File: config.mk
export PLATFORM = ihp-sg13g2
export DESIGN_NAME = clock_div_scheduler
export DESIGN_NICKNAME = d
export VERILOG_FILES = /design/src/rtl/clock_div_scheduler.sv
export SDC_FILE = /design/constraint.sdc
export NUM_CORES = 1
export LEC_CHECK = 0
export BUFFER_PORTS_ARGS = -buffer_cell sg13g2_buf_4
export CORE_AREA = 18 18 81 84
export CTS_BUF_LIST = sg13g2_buf_4 sg13g2_buf_8
export CTS_CLUSTER_SIZE = 4
export DETAILED_ROUTE_END_ITERATION = 6
export DIE_AREA = 0 0 99 102
export PLACE_DENSITY = 0.58
export RECOVER_POWER = 25
export SLEW_MARGIN = 5
export SYNTH_ARGS = -nofsm -noshare
export SYNTH_HDL_FRONTEND = slang
export SYNTH_SLANG_ARGS = --single-unit
File: constraint.sdc
create_clock -name clk -period 2.9 [get_ports clk]
set_clock_uncertainty 0.15 [all_clocks]
set_input_delay 0.435 -clock clk [delete_from_list [all_inputs] [get_ports clk]]
set_output_delay 0.435 -clock clk [all_outputs]
set_load 0.02 [all_outputs]
File: src/rtl/clock_div_scheduler.sv
// clock_div_scheduler
//   Run-time controller for a power-of-two clock divider (/2, /4, /8, /16 with the
//   default SEL_W). Produces single-cycle enable ticks and a 50% duty divided waveform
//   from the system clock. Ratio changes arrive over a valid/ready handshake and are
//   applied only at a period boundary, so no output period is ever cut short or stretched.
//
// Ports
//   clk        in   system clock, rising edge
//   reset      in   synchronous, active-high reset
//   en         in   1 = run the divider, 0 = stop at the next period boundary
//   cfg_valid  in   new ratio request valid
//   cfg_sel    in   requested ratio select, divide ratio = 2^(cfg_sel+1)
//   cfg_ready  out  request can be accepted this cycle (IDLE or RUN)
//   tick       out  one-cycle pulse on the last cycle of each divided period
//   div_out    out  50% duty divided waveform
//   cur_sel    out  ratio select currently in effect
//   busy       out  high while the divider is counting (RUN, SWITCH, STOP)

module clock_div_scheduler #(
    parameter int unsigned SEL_W     = 2,
    parameter int unsigned RESET_SEL = 0
) (
    input  logic             clk,
    input  logic             reset,
    input  logic             en,
    input  logic             cfg_valid,
    input  logic [SEL_W-1:0] cfg_sel,
    output logic             cfg_ready,
    output logic             tick,
    output logic             div_out,
    output logic [SEL_W-1:0] cur_sel,
    output logic             busy
);

    localparam int unsigned CNT_W = 2 ** SEL_W;

    typedef enum logic [1:0] {
        StIdle,
        StRun,
        StSwitch,
        StStop
    } state_e;

    state_e             state_q, state_d;
    logic [CNT_W-1:0]   cnt_q, cnt_d;
    logic [SEL_W-1:0]   cur_sel_q, cur_sel_d;
    logic [SEL_W-1:0]   pend_sel_q, pend_sel_d;

    logic [CNT_W-1:0]   bnd_mask;
    logic               bnd;
    logic               hs;

    // Low (cur_sel+1) bits of the counter all ones marks the last cycle of a period.
    always_comb begin
        bnd_mask = '0;
        for (int i = 0; i < int'(CNT_W); i++) begin
            bnd_mask[i] = (i <= int'(cur_sel_q));
        end
    end

    assign bnd       = ((cnt_q & bnd_mask) == bnd_mask);
    assign busy      = (state_q != StIdle);
    assign cfg_ready = (state_q == StIdle) || (state_q == StRun);
    assign hs        = cfg_valid && cfg_ready;
    assign tick      = bnd && busy;
    assign div_out   = cnt_q[cur_sel_q] && busy;
    assign cur_sel   = cur_sel_q;

    always_comb begin
        state_d    = state_q;
        cnt_d      = cnt_q;
        cur_sel_d  = cur_sel_q;
        pend_sel_d = pend_sel_q;

        case (state_q)
            StIdle: begin
                cnt_d = '0;
                // Applied directly so a same-cycle en starts with the new ratio.
                if (hs) begin
                    cur_sel_d = cfg_sel;
                end
                if (en) begin
                    state_d = StRun;
                end
            end
            StRun: begin
                cnt_d = cnt_q + CNT_W'(1);
                if (hs) begin
                    pend_sel_d = cfg_sel;
                    state_d    = en ? StSwitch : StStop;
                end else if (!en) begin
                    state_d = StStop;
                end
            end
            StSwitch: begin
                cnt_d = cnt_q + CNT_W'(1);
                if (bnd) begin
                    cur_sel_d = pend_sel_q;
                    cnt_d     = '0;
                    state_d   = en ? StRun : StIdle;
                end
            end
            StStop: begin
                cnt_d = cnt_q + CNT_W'(1);
                // Re-enable keeps counting so the running period is not disturbed.
                if (en) begin
                    state_d = StRun;
                end else if (bnd) begin
                    cnt_d   = '0;
                    state_d = StIdle;
                end
            end
            default: begin
                state_d = StIdle;
                cnt_d   = '0;
            end
        endcase
    end

    always_ff @(posedge clk) begin
        if (reset) begin
            state_q    <= StIdle;
            cnt_q      <= '0;
            cur_sel_q  <= SEL_W'(RESET_SEL);
            pend_sel_q <= '0;
        end else begin
            state_q    <= state_d;
            cnt_q      <= cnt_d;
            cur_sel_q  <= cur_sel_d;
            pend_sel_q <= pend_sel_d;
        end
    end

endmodule

Word-level counts from Yosys, hierarchy flattened
Cells that the tools add are included.
{"block": "totals", "regBits": 10, "inputBits": 6, "out_inout_bits": 6, "elab_cells": 46}
{"block": "classes", "addsub": 1, "order_cmp": 4, "eq_ne": 9, "muxes": 17, "n_bitwise": 1, "n_reduce_logical": 10}
{"cell": "$mux 2", "count": 8}
{"cell": "$pmux 4 s4", "count": 1}
{"cell": "$mux 4", "count": 2}
{"cell": "$pmux 2 s4", "count": 1}
{"cell": "$ne 2x2->1 const B", "count": 3}
{"cell": "$ne 3x3->1 const B", "count": 2}
{"cell": "$add 4x1->4 const B", "count": 1}
{"cell": "$and 4x4->4", "count": 1}
{"cell": "$eq 2x2->1 const B", "count": 2}
{"cell": "$eq 4x4->1", "count": 1}
{"cell": "$le 2x2->1 const A", "count": 2}
{"cell": "$pmux 2 s2", "count": 1}
{"cell": "$reduce_and 4->1", "count": 1}
{"cell": "$reduce_bool 2->1", "count": 2}
{"cell": "$logic_and 1x1->1", "count": 3}
{"cell": "$lt 2x3->1 const B", "count": 1}
{"cell": "$mux 1", "count": 3}
{"cell": "$reduce_and 3->1", "count": 1}
{"cell": "$bmux 1 s2", "count": 1}
{"cell": "$eq 2x1->1 const B", "count": 1}
{"cell": "$le 1x2->1 const A", "count": 1}
{"cell": "$logic_not 2->1", "count": 1}
{"cell": "$reduce_and 2->1", "count": 1}
{"cell": "$logic_or 1x1->1", "count": 1}

Longest topological paths before layout
Gate-level depths: netlist of the first run.
{"block": "logic_depth", "depth_word": 6, "ltp_mapped": 4}

Worst setup path before layout of the first run
OpenSTA, ideal clock, no wires.
{"block": "synth_path", "path_type": "flip-flop to output port", "startpoint": "register cur_sel_q[1], in the netlist cur_sel[1]", "endpoint": "output tick", "arrival_time_ns": 0.732, "required_ns": 2.315, "path_slack_ns": 1.583, "stages_incl_launch_ff": 4, "n_path_buf": 0, "path_cell_list": "dfrbpq_1 -> nand2b_1 -> a21oi_1 -> nor3_1"}
{"block": "synth_between", "elab_chain_len": 4, "word_cells_on_any_way": 6, "classes_between": "order compare (3); eq/ne (1); bitwise (1); reduce/logical (1)"}
{"item": "start: declaration", "line": "46", "source": "logic [SEL_W-1:0] cur_sel_q, cur_sel_d;"}
{"item": "start signal: assignment", "line": "124", "source": "cur_sel_q <= SEL_W'(RESET_SEL);"}
{"item": "start signal: assignment", "line": "129", "source": "cur_sel_q <= cur_sel_d;"}
{"item": "$le 1x2->1 or $le 2x2->1 (tied branches)", "line": "57", "source": "bnd_mask[i] = (i <= int'(cur_sel_q));"}
{"item": "$and 4x4->4", "line": "61", "source": "assign bnd = ((cnt_q & bnd_mask) == bnd_mask);"}
{"item": "$eq 4x4->1 *", "line": "61"}
{"item": "$logic_and 1x1->1 *", "line": "65", "source": "assign tick = bnd && busy;"}
{"item": "end: declaration", "line": "29", "source": "output logic tick,"}
Every way passes the cells marked *; elsewhere a longest branch is shown, timed or not.

Worst setup path after layout of the first run
{"block": "layout_path", "startpoint": "register cnt_q[1]", "endpoint": "output tick"}
{"block": "layout_between", "elab_chain_len": 3}
{"item": "start: declaration", "line": "45", "source": "logic [CNT_W-1:0] cnt_q, cnt_d;"}
{"item": "start signal: assignment", "line": "128", "source": "cnt_q <= cnt_d;"}
{"item": "$and 4x4->4", "line": "61"}
{"item": "$eq 4x4->1", "line": "61"}
{"item": "$logic_and 1x1->1", "line": "65"}
No other way between the ends.

==> flow_summary.yaml, run 1 <==
grt:
  grt_max_degree: 9
  grt_use_metal2: 0.0536
  use_metal3: 0.0602
  grt_pass1_vias: 564
  antenna_found_initial: 0
  busiest_layer: "Metal3"
  grtUsageTotal: 0.0288
  grt_pass1_wl_um: 3120
  use_metal4: 0
  grt_overflow: 0
drt:
  post_drt_wl_per_cell_um: 19.5
  vias: 511
  drt_wl_total_um: 1850
  wl_metal3_um: 980
  post-route-drc-count: 0
  drt_iter0_drc: 19
  final_antenna_net_count: 0
  dr_wl_metal4_um: 0
  dr.pass1.iters: 4
  drt-metal2-wl_um: 867
  viasPerCell: 5.38
finish:
  drive_gt1_frac: 0.137
  syn_to_final_growth_pct: 24.5
  fin_cells: 95
  nets: 103
  diodes: 0
cts:
  cts_resized: 0
  cts_sinks: 10
  post-cts-setup-buffer-count: 0
  cts.htree.levels: 1
  root_buffer: "buf_4"
  clkLatencyLatePin_ns: 0.17
  path_clk_slew_ns: 0.04
  cts_tree: "built"
  cts_buffers: 3
  clockBufferDepth: 2
  hold_buffers: 0
worst_hold_path:
  hold_path.class: "reg2reg"
  worstHoldStart: "pend_sel_q[1]"
pwr:
  switching_share: 0.205
  internal_power_mw: 0.266
  p_sw_mw: 0.0686
  pwr-share-seq: 0.617
  p_leak_nw: 170
  p_clk_frac: 0.208
  p_per_area_nw_per_um2: 246
  ir_drop_v: 0.00270
  combinationalPowerShare: 0.175
placed_design:
  gp_congestion: 0.477
  dp_cells: 92
  io_buffers: 11
  dp_hpwl_um: 1470
timing:
  max_slew_margin: 0.895
  drv_fanout: 0
  finalCritPeriodShare: 0.535
  setup_violations: 0
  rsz0062_at_grt: "no"
  worstMarginPinSlew_ns: 0.263
  slew_viol_final: 0
  fin_crit_ns: 1.55
  hold_viol: 0
  max_clock_freq_mhz: 645
  final.setup.tns_ns: 0
synth:
  synthDistinctLibCells: 23
  netlist_area_sq_um: 1090
  ys_seq_elements: 10
  ys_seq_area_frac: 0.448
  synthCells: 71
  yosys_warnings: 1
  syn_avg_cell_area_sq_um: 15.4
  synthFlopType: "dfrbpq_1"
outcome:
  status: "complete, no violations"
floorplan:
  core_area_sq_um: 4010
  die_h_um: 102
  tapCellCount: 0
  die_x_um: 99
  start_util: 0.273
  die-area_sq_um: 10100
  io_pins: 12
  num_rows: 17
worst_setup_path:
  startpoint: "cnt_q[1]"
  crit_arrival_ns: 0.97
  critPathKind: "reg2out"
  timing.rr.start: "cnt_q[1]"
  required_ns: 2.32
  cp_max_fo: 7
  crit_path_end_kind: "output port"
  worst_setup_path_start_kind: "flop"
run:
  drv_cap: 0
area by class of cell:
class / instances / area, sq um
fill: 269 / 2650
multi-input combinational: 54 / 550
sequential: 10 / 490
timing repair buffer: 13 / 167
tie: 10 / 72.6
clock buffer: 3 / 43.5
inverter: 5 / 39.9
worst max-delay path: stages, from the launching register on:
cell and delay, ns:
dfrbpq_1 0.25, and2_1 0.12, o21ai_1 0.14, nor3_1 0.15
buf_4 0.14
layout by cell type (no fill, tap or decap):
cell type and count:
buf_4 12, dfrbpq_1 10, tiehi 10, a21oi_1 9
nand2_1 7, nor2_1 5, nor2b_1 5, inv_1 4
o21ai_1 4, nand2b_1 4, nor3_1 3, nand3_1 3
buf_1 3, and2_1 2, or2_1 2, xor2_1 2
mux2_1 2, mux4_1 1, inv_8 1, nand3b_1 1
a221oi_1 1, xnor2_1 1, or3_1 1, and4_1 1
dlygate4sd2_1 1
cell usage after synthesis, drive strengths merged (2+ instances only):
| cell type | count | share of area |
|---|---|---|
| a21oi | 9 | 0.075 |
| and2 | 2 | 0.017 |
| dfrbpq | 10 | 0.45 |
| inv | 5 | 0.036 |
| mux2 | 2 | 0.033 |
| nand2 | 7 | 0.046 |
| nand2b | 4 | 0.033 |
| nand3 | 3 | 0.025 |
| nor2 | 5 | 0.033 |
| nor2b | 5 | 0.041 |
| nor3 | 3 | 0.025 |
| o21ai | 4 | 0.033 |
| or2 | 2 | 0.017 |
| xor2 | 2 | 0.027 |
cells by family after synthesis:
logic type	count (synthesis)	share of synthesized area
AND/OR/NAND/NOR	34	0.274
AO/OA/AOI/OAI	14	0.121
flip-flops	10	0.448
buffers and inverters	6	0.0431
XOR/XNOR	3	0.0398
multiplexers	3	0.0680
other	1	0.00663
worst paths after layout:
kind,slack [ns],endpoint,cells after the start
worst max-delay path,1.35,tick,4
worst min-delay path,0.15,pend_sel_q[1],2
worst max register to register,1.64,cur_sel[1],4
worst min register to register,0.15,pend_sel_q[1],2
per-layer routing:
layer,vias up,share of wire
Metal1,290,-
Metal2,221,0.47
Metal3,0,0.53
Metal4,0,0
Metal5,-,0
power groups by stage:
stage,sequential (mW),combinational [mW],clock (mW)
after floorplan,0.210,0.0364,0
after global placement,0.209,0.0603,0
after detailed placement,0.209,0.0603,0
after CTS,0.207,0.0606,0.0724
after global routing,0.207,0.0652,0.0791
final,0.207,0.0588,0.0696
state kept, by name (all words and copies together) (netlist names):
name and cells:
state_q 2, pend_sel_q 2, cnt_q 4, cur_sel 2
through the flow:
stage | cell area [sq um] | setup slack (ns) | total power [mW] | utilization | hold WS (ns)
5_1_grt | 1360 | 1.27 | 0.352 | 0.340 | 0.183
6_report | 1360 | 1.35 | 0.335 | 0.340 | 0.154
2_1_floorplan | 1160 | 1.58 | 0.246 | - | 0.128
3_3_place_gp | 1330 | 1.56 | 0.269 | 0.331 | 0.142
4_1_cts | 1370 | 1.34 | 0.340 | 0.342 | 0.158
3_5_place_dp | 1330 | 1.54 | 0.269 | 0.331 | 0.145
Note: power is estimated with default switching activity, not from simulation.
==> run 2: changes to the inputs <==
ABC_AREA = 1   (was unset)
PLACE_DENSITY = 0.57   (was 0.58)
clock period = 1.62 ns   (was 2.9 ns; I/O delays follow)
==> flow_summary.yaml, run 2 <==
timing:
  max_clock_freq_mhz: 804
  fin_crit_ns: 1.24
  rsz0062_at_grt: "no"
  max_slew_margin: 0.902
  slew_viol_final: 0
  drv_fanout: 0
  finalCritPeriodShare: 0.767
  worstMarginPinSlew_ns: 0.245
  final.setup.tns_ns: 0
  setup_violations: 0
  hold_viol: 0
floorplan:
  io_pins: 12
  core_area_sq_um: 4010
  tapCellCount: 0
  start_util: 0.272
  die_x_um: 99
  die_h_um: 102
  num_rows: 17
  die-area_sq_um: 10100
synth:
  yosys.area.top_type: "dfrbpq_1"
  synth_comb_area_leader: "simple AND/OR/NAND/NOR gates"
  synth_most_common_cell: "nand2_1"
  ys_seq_elements: 10
  ys_seq_area_frac: 0.449
  synthCells: 84
  synth_top_cell_area_share: 0.449
  syn_avg_cell_area_sq_um: 13.0
  yosys-top-cells-area: "dfrbpq_1 (45%), nand2_1 (9.3%), nor2_1 (8.0%), a21oi_1 (6.7%), inv_1 (6.0%)"
  yosys.area_share.simple: 0.353
  synthDistinctLibCells: 16
  synthXorXnorAreaFrac: 0.0133
  synthFlopType: "dfrbpq_1"
  synthTopCellsByCount: "nand2_1 (14), inv_1 (12), nor2_1 (12)"
  synthMuxAreaShare: 0
  synth_compound_area_frac: 0.108
  netlist_area_sq_um: 1090
  yosys_warnings: 1
drt:
  final_antenna_net_count: 0
  viasPerCell: 5.14
  dr.pass1.iters: 4
  drt_iter0_drc: 37
  drt-metal2-wl_um: 957
  post-route-drc-count: 0
  drt_wl_total_um: 1840
  vias: 550
  dr_wl_metal4_um: 44
  post_drt_wl_per_cell_um: 17.2
  wl_metal3_um: 836
cts:
  hold_buffers: 0
  cts_sinks: 10
  cts.htree.levels: 1
  clkLatencyLatePin_ns: 0.17
  path_clk_slew_ns: 0.04
  cts_buffers: 3
  root_buffer: "buf_4"
  post-cts-setup-buffer-count: 0
  cts_resized: 0
  cts_tree: "built"
  clockBufferDepth: 2
finish:
  nFillCells: 283
  layout_common_cells: "nand2_1 (14), nor2_1 (12), inv_1 (12), buf_4 (11)"
  drive_gt1_frac: 0.150
  diodes: 0
  utilization: 0.333
  regMostFlops: "cnt_q"
  largest_register_ffs: 4
  final_common_cell: "nand2_1"
  nets: 115
  syn_to_final_growth_pct: 22.6
worst_setup_path:
  cp_max_fo: 4
  crit_arrival_ns: 0.85
  required_ns: 1.23
  crit_path_end_kind: "output port"
  r2r_setup_slack_ns: 0.52
  critPathKind: "reg2out"
  worst_setup_path_start_kind: "flop"
grt:
  antenna_found_initial: 0
  grt_overflow: 0
  grt_pass1_vias: 553
  grtUsageTotal: 0.0284
  grt_max_degree: 9
  grt_pass1_wl_um: 3070
outcome:
  status: "complete, no violations"
pwr:
  p_per_area_nw_per_um2: 472
  p_leak_nw: 169
  ir_drop_v: 0.00531
placed_design:
  gp_congestion: 0.461
  dp_hpwl_um: 1520
  io_buffers: 11
run:
  drv_cap: 0
worst_hold_path:
  hold_path.class: "in2reg"
run 2: changes by cell type after synthesis, sizes merged, moves of 2 or more:
cell    delta
nand2     +10
nor2       +7
inv        +8
mux2       -2
nand3      +2
nand4      +3
nand2b     -2
or2        -2
and2       -2
xor2       -2
run 2: through the flow:
| stage | setup WS (ns) | power (mW) | cells | area [sq um] | hold WS (ns) |
|---|---|---|---|---|---|
| final | 0.377 | 0.631 | 107 | 1340 | 0.0612 |
| after floorplan | 0.608 | 0.470 | 93 | 1160 | 0.119 |
| after global placement | 0.484 | 0.522 | 104 | 1320 | 0.133 |
| after CTS | 0.360 | 0.649 | 107 | 1360 | 0.0550 |
| after detailed placement | 0.520 | 0.521 | 104 | 1320 | 0.136 |
| after global routing | 0.268 | 0.669 | 107 | 1340 | 0.0524 |
run 2: final cells by class:
class | instances | area (sq um) | share of cell area
clock buffer | 3 | 43.5 | 0.0326
inverter | 13 | 76.2 | 0.0570
multi-input combinational | 60 | 517 | 0.387
sequential | 10 | 490 | 0.366
tie | 10 | 72.6 | 0.0543
timing repair buffer | 11 | 138 | 0.103
run 2: cell families (layout without fill, tap and decap cells):
group / count (synthesis) / in the layout
and+or+nand+nor: 46 / 46
AOI/OAI and AO/OA: 13 / 13
buffers and inverters: 13 / 27
DFF: 10 / 10
other: 1 / 10
xor gates and xnor gates: 1 / 1
run 2: power by group:
| group | switching, mW | total (mW) | internal [mW] |
|---|---|---|---|
| Combinational | 0.0756 | 0.128 | 0.0522 |
| Sequential | 0.0152 | 0.380 | 0.365 |
| Clock | 0.0553 | 0.123 | 0.0680 |
run 2: worst paths after layout:
check / from / endpoint / depth (start not counted)
setup / recovery: cnt_q[1] / tick / 5
setup reg to reg: state_q[1] / state_q[0] / 5
hold / removal: reset / cnt_q[0] / 2
hold reg to reg: pend_sel_q[0] / pend_sel_q[0] / 2
run 2: layer usage:
metal / part of all wire / up-vias / GRT usage
Metal2: 0.52 / 223 / 0.0691
Metal4: 0.024 / 0 / 0
Metal3: 0.46 / 10 / 0.0465
Metal1: - / 317 / -
Metal5: 0 / - / 0
run 2: worst max-delay path, cell delays in order (launching register included):
cell and delay (ns):
dfrbpq_1 0.22, nand2_2 0.08, nor2b_2 0.09, nand2_2 0.08, a21oi_1 0.10, buf_4 0.12
==> run 3: changes to the inputs <==
clock period = 1.28 ns   (was 1.62 ns; I/O delays follow)
==> flow_summary.yaml, run 3 (same netlist as run 2, synthesis figures left out) <==
cts:
  cts_tree: "built"
  path_clk_slew_ns: 0.04
  post-cts-setup-buffer-count: 0
  clockBufferDepth: 2
  cts.htree.levels: 1
  cts_sinks: 10
  cts_buffers: 3
  clkLatencyLatePin_ns: 0.17
  cts_resized: 0
  hold_buffers: 0
  root_buffer: "buf_4"
finish:
  final_common_cell: "nand2_1"
  syn_to_final_growth_pct: 23.1
  fin_cells: 107
  utilization: 0.335
  drive_gt1_frac: 0.159
  diodes: 0
  regArea_sq_um: 490
  multiInputGateArea_sq_um: 523
  layout_common_cells: "nand2_1 (14), nor2_1 (12), inv_1 (12), buf_4 (11)"
  nFillCells: 272
  nets: 115
  largest_register_ffs: 4
  regMostFlops: "cnt_q"
timing:
  finalCritPeriodShare: 0.915
  fin_crit_ns: 1.17
  rsz0062_at_grt: "no"
  worstMarginPinSlew_ns: 0.244
  setup_ws_ns: 0.109
  max_slew_margin: 0.903
  setup_violations: 0
  slew_viol_final: 0
  max_clock_freq_mhz: 854
  drv_fanout: 0
  final.setup.tns_ns: 0
  hold_viol: 0
drt:
  final_antenna_net_count: 0
  dr.pass1.iters: 4
  vias: 546
  viasPerCell: 5.10
  post_drt_wl_per_cell_um: 17.8
  drt_iter0_drc: 56
  drt_wl_total_um: 1900
  post-route-drc-count: 0
pwr:
  combinationalPowerShare: 0.208
  p_clk_frac: 0.190
  finalPower_mw: 0.798
  ir_drop_v: 0.00375
  p_leak_nw: 171
  internal_power_mw: 0.614
  p_per_area_nw_per_um2: 594
  switching_share: 0.230
  p_sw_mw: 0.184
  pwr-share-seq: 0.602
outcome:
  status: "complete, no violations"
floorplan:
  die_h_um: 102
  num_rows: 17
  start_util: 0.272
  core_area_sq_um: 4010
  tapCellCount: 0
  die-area_sq_um: 10100
  io_pins: 12
  die_x_um: 99
run:
  drv_cap: 0
placed_design:
  dp_slack_ns: 0.198
  dp_cells: 104
  io_buffers: 11
  dp_hpwl_um: 1580
  gp_congestion: 0.477
worst_setup_path:
  worst_setup_path_start_kind: "flop"
  critPathKind: "reg2out"
  required_ns: 0.94
  crit_path_end_kind: "output port"
  crit_arrival_ns: 0.83
  cp_max_fo: 4
grt:
  grt_pass1_wl_um: 3130
  grt_max_degree: 9
  grt_pass1_vias: 545
  grt_overflow: 0
  antenna_found_initial: 0
  grtUsageTotal: 0.0297
worst_hold_path:
  hold_path.class: "in2reg"
## run 3: changes by cell type in the layout (fill, tap and decap cells not counted)
cell,change
a21oi_1,-1
a21oi_2,+1
## run 3: critical path, cell delays in order (launching register included)
cell and delay [ns]:
dfrbpq_1 0.22, nand2_2 0.07, nor2b_2 0.09, nand2_2 0.09, a21oi_2 0.09, buf_4 0.11
## run 3: area by class of cell
class                      instances  share of cell area
clock buffer                       3              0.0324
inverter                          13              0.0568
multi-input combinational         60               0.389
sequential                        10               0.365
tie                               10              0.0541
timing repair buffer              11               0.103
## run 3: power groups by stage
stage	sequential, mW	combinational (mW)	clock (mW)
after floorplan	0.488	0.106	0
after global placement	0.486	0.172	0
after detailed placement	0.487	0.175	0
after CTS	0.482	0.176	0.162
after global routing	0.483	0.190	0.174
final	0.481	0.166	0.152
## run 3: worst paths after layout
path	startpoint	to	slack (ns)	cells past startpoint
min	reset	cnt_q[0]	0.01	2
max	cnt_q[1]	tick	0.11	5
max reg2reg	state_q[0]	state_q[0]	0.17	7
min reg2reg	pend_sel_q[0]	pend_sel_q[0]	0.15	2
## run 3: metrics by stage
| stage | hold slack, ns | area [sq um] |
|---|---|---|
| after global placement | 0.131 | 1320 |
| final | 0.0127 | 1340 |
| after detailed placement | 0.139 | 1320 |
| after floorplan | 0.100 | 1160 |
| after global routing | 0.00665 | 1340 |
| after CTS | 0.00849 | 1360 |
## run 3: metal layers
layer	track usage	up-vias	routed length, um	share of wire
Metal1	-	314	-	-
Metal2	0.0752	228	1090	0.57
Metal3	0.0465	4	805	0.42
Metal4	0	0	8	0.0042
Metal5	0	-	0	0
